===== src/rtl/llc_rst_flush_ctrl_pkg.sv =====
// Shared types and constants for the LLC reset/flush sequencer.
// The widths here are the production LLC geometry. The sequencer itself is
// parameterised, so that it can also be built with a smaller geometry.
package llc_rst_flush_ctrl_pkg;

  localparam int LLC_SET_BITS = 10;
  localparam int LLC_SETS     = 1 << LLC_SET_BITS;
  localparam int LLC_WAYS     = 16;
  localparam int LLC_WAY_BITS = $clog2(LLC_WAYS);

  typedef logic [LLC_SET_BITS-1:0] llc_set_t;
  typedef logic [LLC_WAY_BITS-1:0] llc_way_t;

  typedef enum logic [2:0] {
    IDLE   = 3'd0,
    RST    = 3'd1,
    FL_RD  = 3'd2,
    FL_CAP = 3'd3,
    FL_WB  = 3'd4,
    FL_INV = 3'd5
  } llc_rst_flush_state_t;

endpackage


===== src/rtl/llc_rst_flush_ctrl_way_prienc.sv =====
// Lowest-set-bit encoder over a per-way mask.
// It returns whether any bit is set and the index of the lowest set bit.
// An empty mask yields index 0.
module llc_way_prienc #(
  parameter int N = 16,
  parameter int W = $clog2(N)
) (
  input  logic [N-1:0] i_vec,
  output logic         o_found,
  output logic [W-1:0] o_idx
);

  // Scan from the top way down, so that the last hit is the lowest set bit.
  always_comb begin
    o_found = |i_vec;
    o_idx   = {W{1'b0}};
    for (int i = N - 1; i >= 0; i--) begin
      o_idx = i_vec[i] ? W'(i) : o_idx;
    end
  end

endmodule


===== src/rtl/llc_rst_flush_ctrl.sv =====
// LLC reset/flush sequencer.
// It walks every set under control of the register block's set counter.
// Reset sweep: clears each set in one cycle.
// Flush sweep: reads a set, writes back its valid+dirty ways lowest-first,
// then invalidates the set if any of its ways was valid.
module llc_rst_flush_ctrl #(
  parameter int LLC_SET_BITS = 10,
  parameter int LLC_WAYS     = 16,
  parameter int LLC_WAY_BITS = $clog2(LLC_WAYS)
) (
  input  logic                    clk,
  input  logic                    rst,
  input  logic                    i_rst_state,
  input  logic                    i_rst_stall,
  input  logic                    i_flush_stall,
  input  logic [LLC_SET_BITS-1:0] i_rst_flush_stalled_set,
  input  logic [LLC_WAYS-1:0]     i_valid_vec,
  input  logic [LLC_WAYS-1:0]     i_dirty_vec,
  input  logic                    i_wb_ready,
  output logic                    o_clr_rst_stall,
  output logic                    o_clr_flush_stall,
  output logic                    o_incr_rst_flush_stalled_set,
  output logic                    o_clr_rst_flush_stalled_set,
  output logic                    o_rd_set_en,
  output logic [LLC_SET_BITS-1:0] o_rd_set,
  output logic                    o_wr_clr_set_en,
  output logic [LLC_SET_BITS-1:0] o_wr_set,
  output logic                    o_wb_valid,
  output logic [LLC_SET_BITS-1:0] o_wb_set,
  output logic [LLC_WAY_BITS-1:0] o_wb_way,
  output logic                    o_rst_done,
  output logic                    o_flush_done,
  output logic                    o_busy
);

  import llc_rst_flush_ctrl_pkg::*;

  llc_rst_flush_state_t    r_state;
  llc_rst_flush_state_t    w_state_nxt;
  logic [LLC_WAYS-1:0]     r_pend_mask;
  logic [LLC_WAYS-1:0]     r_vmask;
  logic [LLC_WAYS-1:0]     w_clr_bit;
  logic                    w_found;
  logic [LLC_WAY_BITS-1:0] w_way;
  logic                    w_last_set;
  logic                    w_wb_fire;

  // The register block owns the set counter, so every array port addresses it.
  assign o_rd_set = i_rst_flush_stalled_set;
  assign o_wr_set = i_rst_flush_stalled_set;
  assign o_wb_set = i_rst_flush_stalled_set;

  assign w_last_set = (i_rst_flush_stalled_set == {LLC_SET_BITS{1'b1}});
  assign w_clr_bit  = {{(LLC_WAYS-1){1'b0}}, 1'b1} << w_way;
  assign w_wb_fire  = (r_state == FL_WB) && w_found && i_wb_ready;

  llc_way_prienc #(
    .N (LLC_WAYS),
    .W (LLC_WAY_BITS)
  ) u_way_prienc (
    .i_vec   (r_pend_mask),
    .o_found (w_found),
    .o_idx   (w_way)
  );

  // State register. A synchronous restart returns the sequencer to IDLE.
  always_ff @(posedge clk or negedge rst) begin
    if (!rst) begin
      r_state <= IDLE;
    end else if (i_rst_state) begin
      r_state <= IDLE;
    end else begin
      r_state <= w_state_nxt;
    end
  end

  // Per-set masks.
  // The masks are captured one cycle after the read, which matches the array latency.
  // Each way that the writeback path accepts is removed from the pending mask.
  always_ff @(posedge clk or negedge rst) begin
    if (!rst) begin
      r_pend_mask <= {LLC_WAYS{1'b0}};
      r_vmask     <= {LLC_WAYS{1'b0}};
    end else if (i_rst_state) begin
      r_pend_mask <= {LLC_WAYS{1'b0}};
      r_vmask     <= {LLC_WAYS{1'b0}};
    end else if (r_state == FL_CAP) begin
      r_pend_mask <= i_valid_vec & i_dirty_vec;
      r_vmask     <= i_valid_vec;
    end else if (w_wb_fire) begin
      r_pend_mask <= r_pend_mask & ~w_clr_bit;
    end
  end

  // Next-state logic and output decode of the current state and the masks.
  always_comb begin
    w_state_nxt                  = r_state;
    o_clr_rst_stall              = 1'b0;
    o_clr_flush_stall            = 1'b0;
    o_incr_rst_flush_stalled_set = 1'b0;
    o_clr_rst_flush_stalled_set  = 1'b0;
    o_rd_set_en                  = 1'b0;
    o_wr_clr_set_en              = 1'b0;
    o_wb_valid                   = 1'b0;
    o_wb_way                     = {LLC_WAY_BITS{1'b0}};
    o_rst_done                   = 1'b0;
    o_flush_done                 = 1'b0;
    o_busy                       = (r_state != IDLE);
    case (r_state)
      IDLE: begin
        if (i_rst_stall) begin
          w_state_nxt = RST;
        end else if (i_flush_stall) begin
          w_state_nxt = FL_RD;
        end else begin
          w_state_nxt = IDLE;
        end
      end
      RST: begin
        o_wr_clr_set_en = 1'b1;
        if (w_last_set) begin
          o_clr_rst_stall             = 1'b1;
          o_clr_rst_flush_stalled_set = 1'b1;
          o_rst_done                  = 1'b1;
          w_state_nxt                 = IDLE;
        end else begin
          o_incr_rst_flush_stalled_set = 1'b1;
        end
      end
      FL_RD: begin
        o_rd_set_en = 1'b1;
        w_state_nxt = FL_CAP;
      end
      FL_CAP: begin
        w_state_nxt = FL_WB;
      end
      FL_WB: begin
        o_wb_valid = w_found;
        o_wb_way   = w_way;
        if (!w_found) begin
          w_state_nxt = FL_INV;
        end else begin
          w_state_nxt = FL_WB;
        end
      end
      FL_INV: begin
        o_wr_clr_set_en = |r_vmask;
        if (w_last_set) begin
          o_clr_flush_stall           = 1'b1;
          o_clr_rst_flush_stalled_set = 1'b1;
          o_flush_done                = 1'b1;
          w_state_nxt                 = IDLE;
        end else begin
          o_incr_rst_flush_stalled_set = 1'b1;
          w_state_nxt                  = FL_RD;
        end
      end
      default: begin
        w_state_nxt = IDLE;
      end
    endcase
  end

endmodule


===== config.mk =====
export PLATFORM = asap7
export DESIGN_NAME = llc_rst_flush_ctrl
export DESIGN_NICKNAME = d
export VERILOG_FILES = /design/src/rtl/llc_rst_flush_ctrl_pkg.sv /design/src/rtl/llc_rst_flush_ctrl_way_prienc.sv /design/src/rtl/llc_rst_flush_ctrl.sv
export SDC_FILE = /design/constraint.sdc
export NUM_CORES = 1
export LEC_CHECK = 0
export ABC_CLOCK_PERIOD_IN_PS = 595
export BUFFER_PORTS_ARGS = -buffer_cell BUFx2_ASAP7_75t_R
export CORE_ASPECT_RATIO = 0.8
export CORE_MARGIN = 1
export CORE_UTILIZATION = 55
export CORNER = BC
export DETAILED_ROUTE_END_ITERATION = 6
export GPL_TIMING_DRIVEN = 1
export PLACE_DENSITY = 0.85
export SLEW_MARGIN = 0
export SYNTH_ARGS = -nofsm -noshare
export SYNTH_HDL_FRONTEND = slang
export SYNTH_SLANG_ARGS = --single-unit
export TNS_END_PERCENT = 30

===== constraint.sdc =====
# times in ps, capacitances in fF
create_clock -name clk -period 595 [get_ports clk]
set_input_delay 29.75 -clock clk [delete_from_list [all_inputs] [get_ports clk]]
set_output_delay 29.75 -clock clk [all_outputs]
set_load 3 [all_outputs]

===== asap7_excerpts/config.mk =====
# Some lines of asap7/config.mk
# A value set with ?= is a default, which the design's own settings replace.
export DONT_USE_CELLS          = *x1p*_ASAP7* *xp*_ASAP7*
export DONT_USE_CELLS          += SDF* ICG*
export MIN_ROUTING_LAYER       ?= M2
export MIN_CLK_ROUTING_LAYER   ?= M4
export MAX_ROUTING_LAYER       ?= M7

===== asap7_excerpts/tech.lef =====
# Some lines of asap7/lef/asap7_tech_1x_201209.lef
LAYER M2
  TYPE ROUTING ;
  DIRECTION HORIZONTAL ;
  WIDTH 0.018 ;
  PITCH 0.045 0.036 ;
END M2
LAYER M3
  TYPE ROUTING ;
  DIRECTION VERTICAL ;
  PITCH 0.036 ;
  WIDTH 0.018 ;
END M3
LAYER M4
  TYPE ROUTING ;
  DIRECTION HORIZONTAL ;
  PITCH 0.048 ;
  WIDTH 0.024 ;
END M4
LAYER M5
  TYPE ROUTING ;
  DIRECTION VERTICAL ;
  PITCH 0.048 ;
  WIDTH 0.024 ;
END M5
LAYER M6
  TYPE ROUTING ;
  DIRECTION HORIZONTAL ;
  PITCH 0.064 ;
  WIDTH 0.032 ;
END M6
LAYER M7
  TYPE ROUTING ;
  DIRECTION VERTICAL ;
  PITCH 0.064 ;
  WIDTH 0.032 ;
  TYPE ROUTING ;
  DIRECTION VERTICAL ;
END M7
# Some lines of asap7/lef/asap7sc7p5t_28_R_1x_220121a.lef
SITE asap7sc7p5t
  CLASS CORE ;
  SIZE 0.054 BY 0.270 ;
END asap7sc7p5t

===== asap7_excerpts/setRC.tcl =====
# Some lines of asap7/setRC.tcl
# kohm/um and fF/um, for estimates until the routed wires are extracted.
set_layer_rc -layer M2 -resistance 4.62311E-02 -capacitance 1.84542E-01
set_layer_rc -layer M3 -resistance 3.63251E-02 -capacitance 1.53955E-01
set_layer_rc -layer M4 -resistance 2.03083E-02 -capacitance 1.89434E-01
set_layer_rc -layer M5 -resistance 1.93005E-02 -capacitance 1.71593E-01
set_layer_rc -layer M6 -resistance 1.18619E-02 -capacitance 1.76146E-01
set_layer_rc -layer M7 -resistance 1.25311E-02 -capacitance 1.47030E-01
set_wire_rc -signal -resistance 3.23151E-02 -capacitance 1.73323E-01
set_wire_rc -clock -resistance 5.13971E-02 -capacitance 1.44549E-01

===== asap7_excerpts/cells.lib =====
/* An excerpt, not the whole library; the values are those that the flow read. It holds, for a
   selection of cell families, the type with the most total area after synthesis (run 1). Some cells
   of the worst setup path after layout (run 1) are included. Delay tables are given for some arcs
   of that path, cut to the rows and columns near its slews and loads. Where several tables fit an
   arc's edges, the slowest sets its delay; tables that set no delay on this path are left out. All
   files have the units and conditions of the first. Everything else is left out. */
/* asap7/lib/NLDM/asap7sc7p5t_AO_RVT_FF_nldm_211120.lib.gz */
library (asap7sc7p5t_AO_RVT_FF_nldm_211120) {
  delay_model : table_lookup;
  capacitive_load_unit (1,ff);
  leakage_power_unit : "1pW";
  time_unit : "1ps";
  voltage_unit : "1V";
  input_threshold_pct_fall : 50;
  input_threshold_pct_rise : 50;
  nom_temperature : 0;
  nom_voltage : 0.77;
  output_threshold_pct_fall : 50;
  output_threshold_pct_rise : 50;
  slew_lower_threshold_pct_fall : 10;
  slew_lower_threshold_pct_rise : 10;
  slew_upper_threshold_pct_fall : 90;
  slew_upper_threshold_pct_rise : 90;
  operating_conditions (PVT_0P77V_0C) {
    process : 1;
    temperature : 0;
    voltage : 0.77;
  }
  lu_table_template (delay_template_7x7_x1) {
    variable_1 : input_net_transition;
    variable_2 : total_output_net_capacitance;
  }
  cell (AOI21x1_ASAP7_75t_R) {
    area : 0.11664;
    pin (Y) {
      direction : output;
      function : "(!A1 * !B) + (!A2 * !B)";
      timing () {
        related_pin : "B";
        timing_sense : negative_unate;
        timing_type : combinational;
        when : "(A1 * !A2)";
        cell_fall (delay_template_7x7_x1) {
          index_1 ("20, 40");
          index_2 ("2.88, 5.76, 11.52");
          values ( \
            "13.6661, 19.081, 29.1646", \
            "17.6704, 24.6527, 35.6503" \
          );
        }
      }
    }
    pin (A1) {
      direction : input;
      capacitance : 1.23979;
    }
    pin (A2) {
      direction : input;
      capacitance : 1.08977;
    }
    pin (B) {
      direction : input;
      capacitance : 1.24162;
    }
  }
}
/* asap7/lib/NLDM/asap7sc7p5t_INVBUF_RVT_FF_nldm_220122.lib.gz */
library (asap7sc7p5t_INVBUF_RVT_FF_nldm_211120) {
  lu_table_template (delay_template_7x7_x1) {
    variable_1 : input_net_transition;
    variable_2 : total_output_net_capacitance;
  }
  cell (BUFx2_ASAP7_75t_R) {
    area : 0.0729;
    leakage_power () {
      value : 86.9786;
    }
    pin (Y) {
      direction : output;
      function : "A";
    }
    pin (A) {
      direction : input;
      capacitance : 0.577042;
    }
  }
  cell (INVx2_ASAP7_75t_R) {
    area : 0.05832;
    pin (Y) {
      direction : output;
      function : "!A";
      timing () {
        related_pin : "A";
        timing_sense : negative_unate;
        timing_type : combinational;
        cell_fall (delay_template_7x7_x1) {
          index_1 ("40, 80, 160");
          index_2 ("1.44, 2.88, 5.76");
          values ( \
            "8.81972, 12.6278, 18.3764", \
            "10.8972, 15.9492, 23.5895", \
            "13.0908, 19.7824, 30.0078" \
          );
        }
      }
    }
    pin (A) {
      direction : input;
      capacitance : 1.32045;
    }
  }
}
/* asap7/lib/NLDM/asap7sc7p5t_OA_RVT_FF_nldm_211120.lib.gz */
library (asap7sc7p5t_OA_RVT_FF_nldm_211120) {
  cell (OA211x2_ASAP7_75t_R) {
    area : 0.11664;
    leakage_power () {
      value : 109.87;
    }
    pin (Y) {
      direction : output;
      function : "(A1 * B * C) + (A2 * B * C)";
    }
    pin (A1) {
      direction : input;
      capacitance : 0.541166;
    }
    pin (A2) {
      direction : input;
      capacitance : 0.570419;
    }
    pin (B) {
      direction : input;
      capacitance : 0.437017;
    }
    pin (C) {
      direction : input;
      capacitance : 0.447261;
    }
  }
}
/* asap7/lib/NLDM/asap7sc7p5t_SIMPLE_RVT_FF_nldm_211120.lib.gz */
library (asap7sc7p5t_SIMPLE_RVT_FF_nldm_250407) {
  lu_table_template (delay_template_7x7) {
    variable_1 : input_net_transition;
    variable_2 : total_output_net_capacitance;
  }
  cell (NAND2x2_ASAP7_75t_R) {
    area : 0.1458;
    pin (Y) {
      direction : output;
      function : "(!A) + (!B)";
      timing () {
        related_pin : "B";
        timing_sense : negative_unate;
        timing_type : combinational;
        cell_rise (delay_template_7x7) {
          index_1 ("40, 80, 160");
          index_2 ("1.44, 2.88, 5.76");
          values ( \
            "13.4707, 17.103, 22.9483", \
            "18.4065, 23.1983, 30.8732", \
            "26.0384, 32.2279, 42.4121" \
          );
        }
      }
    }
    pin (A) {
      direction : input;
      capacitance : 2.09909;
    }
    pin (B) {
      direction : input;
      capacitance : 2.22176;
    }
  }
  cell (OR4x1_ASAP7_75t_R) {
    area : 0.10206;
    pin (Y) {
      direction : output;
      function : "(A) + (B) + (C) + (D)";
      timing () {
        related_pin : "C";
        timing_sense : positive_unate;
        timing_type : combinational;
        cell_fall (delay_template_7x7) {
          index_1 ("40, 80");
          index_2 ("0.72, 1.44");
          values ( \
            "30.6466, 33.6204", \
            "35.292, 38.3431" \
          );
        }
      }
    }
    pin (A) {
      direction : input;
      capacitance : 0.65693;
    }
    pin (B) {
      direction : input;
      capacitance : 0.613645;
    }
    pin (C) {
      direction : input;
      capacitance : 0.612334;
    }
    pin (D) {
      direction : input;
      capacitance : 0.630443;
    }
  }
}
/* asap7/lib/NLDM/asap7sc7p5t_SEQ_RVT_FF_nldm_220123.lib */
library (asap7sc7p5t_SEQ_RVT_FF_nldm_220123) {
  lu_table_template (delay_template_7x7) {
    variable_1 : input_net_transition;
    variable_2 : total_output_net_capacitance;
  }
  cell (DFFASRHQNx1_ASAP7_75t_R) {
    area : 0.37908;
    leakage_power () {
      value : 190.671;
    }
    pin (QN) {
      direction : output;
      function : "IQN";
      timing () {
        related_pin : "CLK";
        timing_sense : non_unate;
        timing_type : rising_edge;
        cell_rise (delay_template_7x7) {
          index_1 ("10, 20, 40, 80");
          index_2 ("5.76, 11.52");
          values ( \
            "57.5094, 74.0094", \
            "60.2201, 76.7139", \
            "64.1477, 80.6348", \
            "69.2883, 85.7843" \
          );
        }
      }
    }
    pin (CLK) {
      direction : input;
      capacitance : 0.503152;
    }
    pin (D) {
      direction : input;
      capacitance : 0.623429;
    }
    pin (RESETN) {
      direction : input;
      capacitance : 0.802909;
    }
    pin (SETN) {
      direction : input;
      capacitance : 1.16446;
    }
    ff (IQN,IQNN) {
      clear : "!SETN";
      clocked_on : "CLK";
      next_state : "!D";
      preset : "!RESETN";
    }
  }
}

Word level (Yosys, flattened, before mapping) --
Cells that the tools add are included.
Operators by class: reductions and logical operators 9, multipliers 0, bitwise gates (word level) 3, eq/ne operators 7, div/mod/pow operators 0, $lt $le $gt $ge 0, $add $sub $neg 0, shift-type cells 1, mux-type cells 38
Operator list (count):
- $mux W16 | 5
- $mux W4 | 17
- $and A16 B16 Y16 | 2
- $reduce_or A16 Y1 | 2
- $pmux W3 S6 | 1
- $not A16 Y16 | 1
- $shl A1 B4 Y16 const A | 1
- $eq A10 B10 Y1 const B | 1
- $mux W1 | 9
- $eq A3 B2 Y1 const B | 2
- $eq A3 B3 Y1 const B | 2
- $mux W2 | 3
- $mux W3 | 2
- $reduce_bool A3 Y1 | 2
- $eq A3 B1 Y1 const B | 1
- $logic_not A3 Y1 | 1
- $ne A3 B3 Y1 const B | 1
- $logic_and A1 B1 Y1 | 2
- $pmux W1 S2 | 1
- $reduce_bool A2 Y1 | 1
- $reduce_or A2 Y1 | 1
Storage, ports and cells: bits in latches 0, bits in registers 35, output and inout port bits 44, ROM bits 0, memory bits (writable) 0, memories 0, input bits 48

Longest topological paths before layout --
Gate-level depths: netlist (run 1).
depth in word-level cells 22, depth in mapped cells 8

By module --
From an unflattened synthesis (run 1), not the netlist that was laid out.
Unflattened totals: cells, all modules 277, area, all modules 35.167 um^2
Modules (own cells, without submodules):
- llc_rst_flush_ctrl | sequential area each 13.268 um^2, area each 32.091 um^2, cells each 241, instances 1
- llc_way_prienc | sequential area each 0.000 um^2, area each 3.076 um^2, cells each 36, instances 1

Worst setup path before layout (run 1) --
OpenSTA, ideal clock, no wires.
path kind register to register, start point register r_state[2], end point register r_vmask[2], cell stages (with the launch flop) 8, setup slack 385.7 ps, library setup time 14.8 ps, arrival 194.6 ps, cells stage by stage DFFASRHQNx1 INVx2 OR3x1 BUFx3 BUFx2 BUFx2 NAND2x1 OA211x2
Between the ends: cells in the longest elaborated chain, start to end 2
Ends and longest elaborated chain:
- start, declared | line llc_rst_flush_ctrl.sv:38 | llc_rst_flush_state_t r_state;
- start signal, assigned | line llc_rst_flush_ctrl.sv:73 | r_state <= w_state_nxt;
- $eq A3 B2 Y1 | line llc_rst_flush_ctrl.sv:87 | end else if (r_state == FL_CAP) begin
- $reduce_bool A2 Y1 (no line)
- end signal, assigned | line llc_rst_flush_ctrl.sv:83 | r_vmask <= {LLC_WAYS{1'b0}};
- end signal, assigned | line llc_rst_flush_ctrl.sv:86 | r_vmask <= {LLC_WAYS{1'b0}};
- end signal, assigned | line llc_rst_flush_ctrl.sv:89 | r_vmask <= i_valid_vec;
- end, declared | line llc_rst_flush_ctrl.sv:41 | logic [LLC_WAYS-1:0] r_vmask;
Every way passes these cells. A chain may end at the register's enable or synchronous reset.

Final worst setup path (run 1) --
start point register r_state[2], end point register r_pend_mask[8]
Between the ends: cells in the longest elaborated chain, start to end 4, elaborated cells between the ends (all ways) 7, classes of those cells eq/ne: 2; mux: 2; reduce/logical: 3
Ends and longest elaborated chain:
- $eq A3 B3 Y1 | line llc_rst_flush_ctrl.sv:55 | assign w_wb_fire = (r_state == FL_WB) && w_found && i_wb_ready;
- $logic_and A1 B1 Y1 (2 in series) | line llc_rst_flush_ctrl.sv:55
- $reduce_bool A3 Y1 (no line)
- end signal, assigned | line llc_rst_flush_ctrl.sv:82 | r_pend_mask <= {LLC_WAYS{1'b0}};
- end signal, assigned | line llc_rst_flush_ctrl.sv:85 | r_pend_mask <= {LLC_WAYS{1'b0}};
- end signal, assigned | line llc_rst_flush_ctrl.sv:88 | r_pend_mask <= i_valid_vec & i_dirty_vec;
- end, declared | line llc_rst_flush_ctrl.sv:40 | logic [LLC_WAYS-1:0] r_pend_mask;
Several ways; a longest one is shown, not always the timed one.

Use of the excerpt's cells after synthesis (run 1) --
Cells by type:
- DFFASRHQNx1 | count 35, total area 13.268 um^2
- BUFx2 | count 41, total area 2.989 um^2
- OA211x2 | count 20, total area 2.333 um^2
- AOI21x1 | count 8, total area 0.933 um^2
- OR4x1 | count 4, total area 0.408 um^2
- INVx2 | count 3, total area 0.175 um^2
- NAND2x2 | count 1, total area 0.146 um^2
- other types (26) | count 185, total area 16.650 um^2
- all cells | count 297, total area 36.902 um^2

Cell delays on the worst setup path of the routed design (run 1) --
With extracted wires. A load is pins plus wire; the timer also models wire resistance, so a delay can differ from the table's value at that load.
Start of the path: path kind register to register, clock arrival at the launching flip-flop 38.9 ps
Arc by arc:
- DFFASRHQNx1 | arc CLK -> QN, edge in and out rise -> rise, wire delay to the input 0.0 ps, input transition 26.7 ps, load 5.85 fF, cell delay 61.6 ps, output arrival 100.5 ps
- INVx2 | arc A -> Y, edge in and out rise -> fall, wire delay to the input 0.4 ps, input transition 45.2 ps, load 3.73 fF, cell delay 14.6 ps, output arrival 115.5 ps
- OR3x1 | arc A -> Y, edge in and out fall -> fall, wire delay to the input 0.3 ps, input transition 19.7 ps, load 0.71 fF, cell delay 22.0 ps, output arrival 137.8 ps
- BUFx3 | arc A -> Y, edge in and out fall -> fall, wire delay to the input 0.0 ps, input transition 9.0 ps, load 44.42 fF, cell delay 39.9 ps, output arrival 177.7 ps
- NAND2x2 | arc B -> Y, edge in and out fall -> rise, wire delay to the input 13.3 ps, input transition 94.7 ps, load 2.23 fF, cell delay 22.5 ps, output arrival 213.5 ps
- AOI21x1 | arc B -> Y, edge in and out rise -> fall, wire delay to the input 0.2 ps, input transition 28.9 ps, load 9.14 fF, cell delay 27.0 ps, output arrival 240.7 ps
- OR4x1 | arc C -> Y, edge in and out fall -> fall, wire delay to the input 1.0 ps, input transition 47.1 ps, load 0.78 fF, cell delay 31.7 ps, output arrival 273.4 ps
- AO33x2 | arc B1 -> Y, edge in and out fall -> fall, wire delay to the input 0.1 ps, input transition 10.8 ps, load 0.73 fF, cell delay 27.2 ps, output arrival 300.7 ps
At the end point: arrival 300.7 ps, required time 631.4 ps, setup slack 330.6 ps

==> flow_summary.json, run 1 <==
{
  "start_util_pct": 57.6,
  "r2r_end": "r_pend_mask[8]$_DFFE_PN0P_",
  "routedWlPerCell_um": 2.11,
  "drt.antenna.violating_nets": 0,
  "gp_congestion": 0.567,
  "maxCapViolCount": 0,
  "vias": 3209,
  "placed_cell_area_um2": 43.1,
  "cp.arrival_ps": 301,
  "r2r_slack_ps": 331,
  "critPathKind": "reg2reg",
  "drive_above_1_share_pct": 41.5,
  "wl_um": 926,
  "insertion_delay_ps": 41,
  "path_clk_slew_ps": 31,
  "die_x_um": 11.2,
  "synth.ff_latch_count": 35,
  "crit-reg2reg-launch": "r_state[2]$_DFFE_PN0P_",
  "layout_commonest_cell": "BUFx2",
  "path_max_fanout": 46,
  "finalCritPeriodShare_pct": 44.4,
  "place_hpwl_um": 730,
  "area_growth_pct": 18.7,
  "drcViolationCount": 0,
  "core_area_um2": 64.1,
  "syn_inst": 297,
  "clock.fmax_mhz": 3780,
  "gr-usage-all-layers_pct": 10.8,
  "fin_crit_ps": 264,
  "p_per_area_nw_per_um2": 10500,
  "slew_headroom_pct": 60.2,
  "reg2regPathDepth": 7,
  "die_h_um": 9.33,
  "worst_slew_pin_slew_ps": 127,
  "synth.avg_cell_area_um2": 0.124,
  "vdd_drop_max_mv": 4.00,
  "synth.distinct_cells": 33,
  "cts_max_path_buffers": 2,
  "ys_dominant_reg_cell": "DFFASRHQNx1",
  "setup_viol": 0,
  "placementRows": 26,
  "synth_area_um2": 36.9,
  "max_stage_delay_ps": 62,
  "firstDrtPassIters": 4,
  "antenna_cells": 0,
  "io_buffers": 91,
  "cts_tree": "built",
  "cts_setup_buffers": 0,
  "hold_viol_final": 0,
  "rsz0062_at_grt": "false",
  "tns_ps": 0,
  "worst_setup_path_end_kind": "flop",
  "grt_max_degree": 47,
  "h-tree-depth": 2,
  "status": "completed",
  "grt_pass1_vias": 2924,
  "drtIter0Drc": 133,
  "required_ps": 631,
  "crit_path_cell_trace": "INVx2, OR3x1, BUFx3, NAND2x2, AOI21x1, OR4x1, AO33x2",
  "avgViaCountPerCell": 7.33,
  "cts_buffers": 5,
  "io_pins": 92,
  "clock_skew_ps": 4.55,
  "maxSlewViolCount": 0,
  "final_area_um2": 43.8,
  "slowest_stage": "DFFASRHQNx1",
  "p_leak_nw": 22.8,
  "synthArstFlopShare_pct": 100,
  "nets": 433,
  "yosysWarnings": 1,
  "hp-class": "in2async",
  "clk_root_buffer_cell": "BUFx2",
  "cp-start-kind": "flop",
  "grt_pass1_wl_um": 1430,
  "yosysSeqAreaShare_pct": 36.0,
  "clock-sinks": 35,
  "final_cell_mix": "BUFx2 (97), DFFASRHQNx1 (35), TIEHIx1 (35)",
  "overflow": 0,
  "dieArea_um2": 104
}
report_power, final:
group           total, W  internal, W  switching, W
combinational   0.000303     0.000136      0.000167
clock          0.0000507    0.0000152     0.0000356
sequential      0.000107    0.0000819     0.0000255
synthesized netlist by cell type (3+ instances only):
cell / count / share of area, %
AND4x1: 15 / 4.1
OA21x2: 11 / 3.0
OR2x2: 3 / 0.71
INVx1: 27 / 3.2
AO21x1: 16 / 3.8
NOR2x1: 4 / 0.95
OAI21x1: 9 / 2.8
AOI21x1: 8 / 2.5
BUFx2: 41 / 8.1
AND3x1: 18 / 4.3
DFFASRHQNx1: 35 / 36
INVx2: 3 / 0.47
OR4x1: 4 / 1.1
AND2x2: 8 / 1.9
OA211x2: 20 / 6.3
AO33x2: 4 / 1.6
NAND2x1: 25 / 5.9
BUFx3: 3 / 0.71
OR3x1: 24 / 5.7
AO32x1: 3 / 0.95
per-layer routing:
| metal | share of wire (%) | wire (um) | track usage, % |
|---|---|---|---|
| M7 | 0 | 0 | 0 |
| M6 | 0 | 0 | 0 |
| M5 | 5.4 | 50 | 4.22 |
| M4 | 16 | 145 | 4.67 |
| M3 | 45 | 415 | 19.3 |
| M2 | 34 | 315 | 25.1 |
stage by stage:
step	total power [W]	std cells	setup WS [ps]	utilization (%)	hold WS, ps
2_1_floorplan	0.000372	331	386	-	12.8
4_1_cts	0.000457	437	337	68.3	1.05
3_5_place_dp	0.000407	429	343	67.3	47.3
5_1_grt	0.000475	438	327	68.4	0.740
3_3_place_gp	0.000403	429	349	67.3	47.1
6_report	0.000462	438	331	68.4	2.25
worst max path at each step:
stage	startpoint	to	slack, ps	cells past startpoint
floorplan	r_state[2]$_DFFE_PN0P_	r_vmask[2]$_DFFE_PN0P_	386	7
global placement	r_state[2]$_DFFE_PN0P_	r_pend_mask[12]$_DFFE_PN0P_	349	7
detailed placement	r_state[2]$_DFFE_PN0P_	r_pend_mask[12]$_DFFE_PN0P_	343	7
CTS	r_pend_mask[10]$_DFFE_PN0P_	o_wb_way[1]	337	6
global route	r_pend_mask[10]$_DFFE_PN0P_	o_wb_way[1]	327	6
finish	r_state[2]$_DFFE_PN0P_	r_pend_mask[8]$_DFFE_PN0P_	331	7
logic make-up (layout without fill, tap and decap cells):
| family | after synthesis | after routing | synth area share (%) |
|---|---|---|---|
| and+or+nand+nor | 109 | 109 | 27.4 |
| other | 1 | 35 | 0.119 |
| AOI/OAI and AO/OA | 76 | 76 | 23.2 |
| DFF | 35 | 35 | 36.0 |
| buffers and inverters | 76 | 131 | 13.3 |
worst max-delay path: cells and delay by family (launching register included):
kind / cells / cell delay [ps]
flip-flops: 1 / 62
AO/OA/AOI/OAI: 2 / 54
buffers and inverters: 2 / 55
AND/OR/NAND/NOR: 3 / 76
registers in the layout, summed over array words and instances (netlist names):
| register | flops |
|---|---|
| r_state | 3 |
| r_pend_mask | 16 |
| r_vmask | 16 |
repair_timing:
action / 4_1_cts / 5_1_grt
endpoints found under the hold margin: 0 / 1
gates resized for setup: 0 / 0
hold buffers: 0 / 1
layout make-up:
type / count / area (um2)
Inverter: 30 / 1.36
Sequential cell: 35 / 13.3
Multi-Input combinational cell: 185 / 18.7
Tap cell: 52 / 1.52
Timing Repair Buffer: 93 / 6.79
Clock buffer: 5 / 0.365
Tie cell: 35 / 1.53
Clock inverter: 3 / 0.277
Fill cell: 361 / 20.3
No activity file was read; power rests on OpenSTA's default activity.
==> run 2: changes to the inputs <==
- ABC_AREA: not set -> 1
- ABC_CLOCK_PERIOD_IN_PS: 595 -> 250
- CORE_UTILIZATION: 55 -> 53
- PLACE_DENSITY: 0.85 -> 0.82
- clock period: 595 -> 250 ps (I/O delays scaled with it)
==> run 2 against run 1 <==
Against the previous run: the flow now finishes with violations (setup timing); flip-flop and latch count did not move; critical path depth up 1; sequential share of layout area down 3.6 points; largest power group unchanged.
==> flow_summary.json, run 2 <==
{
  "drive_above_1_share_pct": 42.4,
  "status": "finished with violations",
  "violations": "setup timing",
  "die_h_um": 9.57,
  "slew_headroom_pct": 62.9,
  "yosys.area.top_type": "DFFASRHQNx1",
  "synth_area_um2": 38.0,
  "critPathKind": "reg2out",
  "gp_congestion": 0.557,
  "cp.arrival_ps": 238,
  "io_buffers": 91,
  "firstDrtPassIters": 4,
  "avgViaCountPerCell": 6.47,
  "synth.ff_latch_count": 35,
  "io_pins": 92,
  "vias": 3325,
  "vdd_drop_max_mv": 4.59,
  "cts_max_path_buffers": 2,
  "ys_dominant_reg_cell": "DFFASRHQNx1",
  "die_x_um": 11.5,
  "multi_input_area_um2": 19.2,
  "hold_viol_final": 0,
  "cp_top_family": "simple AND/OR/NAND/NOR gates",
  "synth.avg_cell_area_um2": 0.123,
  "wl_m4_um": 116,
  "clock.fmax_mhz": 3990,
  "hp-class": "in2reg",
  "worst_hold_slack_ps": 1.84,
  "placementRows": 27,
  "m3RoutedLength_um": 474,
  "worst_slew_pin_slew_ps": 119,
  "wl_um": 979,
  "layout_commonest_cell": "BUFx2",
  "required_ps": 238,
  "worst_setup_path_end_kind": "output port",
  "finalCritPeriodShare_pct": 100,
  "synth.distinct_cells": 31,
  "clock-sinks": 35,
  "core_area_um2": 68.5,
  "gr-usage-all-layers_pct": 11.1,
  "crit_top_cell": "NOR2x1",
  "grt_max_degree": 36,
  "overflow": 0,
  "dieArea_um2": 110,
  "final_cell_mix": "BUFx2 (140), INVx1 (45), DFFASRHQNx1 (35), TIEHIx1 (35), NAND2x1 (28)",
  "insertion_delay_ps": 40,
  "slowest_stage": "DFFASRHQNx1",
  "crit_path_cell_trace": "NAND2x1, OR2x2, NOR2x1, INVx1, NOR2x1, BUFx3, AND2x2, BUFx2",
  "post_cts_resized": 0,
  "yosysWarnings": 1,
  "grt_pass1_wl_um": 1530,
  "drcViolationCount": 0,
  "path_clk_slew_ps": 27,
  "cts_tree": "built",
  "p_per_area_nw_per_um2": 13500,
  "fin_crit_ps": 251,
  "cp-start-kind": "flop",
  "drtIter0Drc": 40,
  "drt.antenna.violating_nets": 0,
  "place_hpwl_um": 731,
  "yosysMostFrequentCell": "INVx1",
  "routedWlPerCell_um": 1.90,
  "synth_top_area_share_pct": 34.9,
  "clk_root_buffer_cell": "BUFx2",
  "p_leak_nw": 28.0,
  "antenna_cells": 0,
  "total_power_w": 0.000673,
  "reg.largest.list": "r_pend_mask x16, r_vmask x16, r_state x3",
  "clock_skew_ps": 3.35,
  "path_max_fanout": 5,
  "seq_area_um2": 13.3,
  "synthTopCellsByArea": "DFFASRHQNx1 (35%), AOI21x1 (7.4%), BUFx2 (7.3%), NAND2x1 (6.5%), INVx1 (5.2%)",
  "ys_top_cells_by_count": "INVx1 (45), BUFx2 (38), DFFASRHQNx1 (35)",
  "nets": 507,
  "h-tree-depth": 2,
  "fin_ws_ps": -0.676,
  "yosysSeqAreaShare_pct": 34.9,
  "crit_buf_inv": 3,
  "cts_buffers": 5,
  "drt-m2-wl_um": 345,
  "fillers": 330,
  "max_stage_delay_ps": 58,
  "start_util_pct": 55.4,
  "grt_pass1_vias": 3076,
  "syn_inst": 308,
  "maxSlewViolCount": 0,
  "maxCapViolCount": 0,
  "setup_viol": 1,
  "area_growth_pct": 31.0,
  "synthArstFlopShare_pct": 100,
  "rsz0062_at_grt": "true"
}
## run 2: cell count changes after synthesis, sizes merged, moves of 8 or more
cell   change
AND2       +8
OR3       -24
INV       +17
AND4      -12
OAI22      +9
AOI21     +16
OA211     -19
## run 2: logic make-up (layout without fill, tap and decap cells)
family	Yosys count	after routing	synth area share (%)
simple gates	94	94	24.0
compound gates	90	90	26.6
buf+inv	88	206	14.3
flops	35	35	34.9
other cells	1	35	0.115
## run 2: per-layer routing
metal	track usage, %	share of wire, %
M2	24.8	35
M3	22.6	48
M4	3.03	12
M5	3.35	4.5
M6	0	0
M7	0	0
## run 2: final timing paths
path,start,endpoint,slack (ps),cells past startpoint
max,r_pend_mask[2]$_DFFE_PN0P_,o_wb_way[3],-0.7,8
min,i_dirty_vec[10],r_pend_mask[10]$_DFFE_PN0P_,2,4
max reg2reg,r_pend_mask[10]$_DFFE_PN0P_,r_pend_mask[9]$_DFFE_PN0P_,10,9
min reg2reg,r_pend_mask[3]$_DFFE_PN0P_,r_pend_mask[3]$_DFFE_PN0P_,48,1
max in group asynchronous,rst,r_state[2]$_DFFE_PN0P_,213,3
min in group asynchronous,rst,r_vmask[14]$_DFFE_PN0P_,8,3
## run 2: layout make-up
| class | count | area share [%] |
|---|---|---|
| well taps | 54 | 3.17 |
| clock buffers | 6 | 1.20 |
| inverters | 47 | 4.25 |
| flip-flops and latches | 35 | 26.7 |
| repair buffers | 151 | 22.6 |
| clock inverters | 2 | 0.352 |
| multi-input cells | 184 | 38.7 |
| tie cells | 35 | 3.08 |
## run 2: report_power, final
part | leakage (nW) | switching, W | internal [W]
logic | 23.9 | 0.000218 | 0.000152
clock network | 0.576 | 0.0000821 | 0.0000599
registers | 3.53 | 0.0000166 | 0.000144
## run 2: timing repair
item                                    in CTS  in global routing
endpoints found under the setup margin       1                  2
setup buffers                                2                  2
endpoints found under the hold margin       61                  8
gates cloned                                 0                  0
pin swaps                                    0                  0
hold buffers                                36                  8
## run 2: worst min-delay path: stages
cell and delay [ps]:
BUFx2 10, OA21x2 17, NAND2x1 9, OAI22x1 7
## run 2: per-stage QoR
stage               setup TNS (ps)  instances  cell area (um2)  worst slack (ps)  utilization [%]
floorplan                        0        342             39.5              15.8                -
global placement                 0        458             45.4              24.2             66.3
detailed placement               0        458             45.4              22.6             66.3
CTS                              0        504             49.0             0.409             71.5
global route                 -8.33        514             49.7             -8.21             72.6
finish                      -0.676        514             49.7            -0.676             72.6
==> run 3: changes to the inputs <==
- ABC_AREA: 1 -> not set
- CELL_PAD_IN_SITES_DETAIL_PLACEMENT: not set -> 0
- CELL_PAD_IN_SITES_GLOBAL_PLACEMENT: not set -> 1
- CORE_UTILIZATION: 53 -> 40
- PLACE_DENSITY: 0.82 -> not set
- PLACE_DENSITY_LB_ADDON: not set -> 0.1
==> run 3 against run 2 <==
Against the previous run: the flow finishes with violations (hold timing); die area up 23%; fmax rose by 4.1%; global-route usage decreased by 1.8 points; register-to-register slack better by 9 ps.
==> flow_summary.json, run 3 (synthesized netlist as in run 1, its figures left out) <==
{
  "p_leak_nw": 25.8,
  "fin_crit_ps": 241,
  "multi_input_area_um2": 18.7,
  "grt_pass1_wl_um": 1580,
  "hp-class": "in2async",
  "p_per_area_nw_per_um2": 24000,
  "maxSlewViolCount": 0,
  "final_cell_mix": "BUFx2 (131), DFFASRHQNx1 (35), TIEHIx1 (35)",
  "routedWlPerCell_um": 2.05,
  "cp.arrival_ps": 228,
  "insertion_delay_ps": 42,
  "critPathKind": "reg2out",
  "worst_setup_path_end_kind": "output port",
  "drtIter0Drc": 97,
  "clock_skew_ps": 2.79,
  "clk_root_buffer_cell": "BUFx4",
  "layout_commonest_cell": "BUFx2",
  "maxCapViolCount": 0,
  "io_pins": 92,
  "cts_max_path_buffers": 2,
  "place_hpwl_um": 779,
  "placementRows": 31,
  "firstDrtPassIters": 4,
  "seq_area_um2": 13.3,
  "slew_headroom_pct": 61.0,
  "hold_viol_final": 1,
  "fin_ws_ps": 9.31,
  "post_cts_resized": 0,
  "die_x_um": 12.7,
  "dieArea_um2": 135,
  "gp_congestion": 0.579,
  "required_ps": 238,
  "violations": "hold timing",
  "crit_start": "r_pend_mask[11]$_DFFE_PN0P_",
  "drive_above_1_share_pct": 47.7,
  "worst_slew_pin_slew_ps": 125,
  "total_power_w": 0.00115,
  "io_buffers": 91,
  "nets": 479,
  "h-tree-depth": 2,
  "post-place-ws_ps": 38.6,
  "wl_um": 1010,
  "reg.largest.list": "r_pend_mask x16, r_vmask x16, r_state x3",
  "status": "finished with violations",
  "overflow": 0,
  "rsz0062_at_grt": "false",
  "path_max_fanout": 11,
  "clock.fmax_mhz": 4150,
  "die_h_um": 10.6,
  "avgViaCountPerCell": 6.83,
  "core_area_um2": 89.5,
  "fillers": 522,
  "vias": 3376,
  "crit-reg2reg-launch": "r_pend_mask[2]$_DFFE_PN0P_",
  "tns_ps": 0,
  "start_util_pct": 41.2,
  "setup_viol": 0,
  "path_clk_slew_ps": 19,
  "finalCritPeriodShare_pct": 96.3,
  "cp-start-kind": "flop",
  "cts_buffers": 5,
  "clock-sinks": 35,
  "gr-usage-all-layers_pct": 9.25,
  "drt.antenna.violating_nets": 0,
  "grt_max_degree": 46,
  "antenna_cells": 0,
  "area_growth_pct": 29.4,
  "cts_tree": "built",
  "worst_hold_slack_ps": -0.240,
  "drcViolationCount": 0,
  "grt_pass1_vias": 3054,
  "r2r_slack_ps": 19,
  "vdd_drop_max_mv": 8.57
}
-- run 3: cell types whose count changed in the layout (fill, tap and decap cells not counted), sizes merged, moves of 4 or more --
| cell | before | now |
|---|---|---|
| AO33 | 0 | 4 |
| OA211 | 1 | 20 |
| OAI22 | 9 | 0 |
| AOI21 | 24 | 8 |
| BUF | 157 | 144 |
| AND3 | 22 | 18 |
| AND4 | 5 | 17 |
| OR3 | 1 | 25 |
| OAI21 | 15 | 9 |
| NOR2 | 11 | 5 |
| INV | 49 | 33 |
| AND2 | 16 | 8 |
| AO22 | 6 | 0 |
| NAND3 | 4 | 0 |
-- run 3: repair_timing --
action,4_1_cts,5_1_grt
setup buffers,0,0
hold endpoints to repair,63,1
hold buffers,39,1
-- run 3: final cells by class --
cell class | instances | share of cell area, %
timing repair buffer | 139 | 21.6
clock inverter | 3 | 0.580
clock buffer | 5 | 1.07
tie | 35 | 3.21
tap | 62 | 3.79
inverter | 30 | 2.84
multi-input combinational | 185 | 39.1
sequential | 35 | 27.8
-- run 3: report_power, final --
| group | total (W) | internal (W) | leakage (nW) | switching, W |
|---|---|---|---|---|
| sequential | 0.000239 | 0.000195 | 3.58 | 0.0000436 |
| combinational | 0.000766 | 0.000346 | 21.6 | 0.000420 |
| clock | 0.000141 | 0.0000563 | 0.593 | 0.0000848 |
-- run 3: worst paths after layout --
kind                                              endpoint  depth (start not counted)
worst max register to register  r_pend_mask[9]$_DFFE_PN0P_                          7
worst min-delay path                r_state[1]$_DFFE_PN0P_                          2
worst max-delay path                           o_wb_way[1]                          7
min in group clk                   r_vmask[10]$_DFFE_PN0P_                          3
worst min register to register  r_pend_mask[1]$_DFFE_PN0P_                          2
max in group asynchronous       r_pend_mask[2]$_DFFE_PN0P_                          2
-- run 3: critical path, cell delays in order (launching register included) --
cell and delay (ps):
DFFASRHQNx1 45, BUFx3 20, NAND2x1 13, AOI21x1 9, OA211x2 25, OAI21x1 30, AND2x2 23, BUFx2 16
-- run 3: stage by stage --
stage | instance area [um2] | hold slack [ps] | util (%) | std cells
floorplan | 38.4 | -4.40 | - | 331
global placement | 44.0 | 31.6 | 49.2 | 446
detailed placement | 44.0 | 31.6 | 49.2 | 446
CTS | 47.7 | 0.808 | 53.3 | 493
global route | 47.7 | 0.224 | 53.4 | 494
finish | 47.7 | -0.240 | 53.4 | 494
-- run 3: routing by layer --
| layer | GRT usage, % | vias up | wire length, um |
|---|---|---|---|
| M1 | - | 1255 | - |
| M7 | 0 | - | 0 |
| M6 | 0 | 0 | 0 |
| M5 | 3.15 | 0 | 51 |
| M3 | 16.6 | 295 | 456 |
| M2 | 22.2 | 1770 | 374 |
| M4 | 3.48 | 56 | 130 |
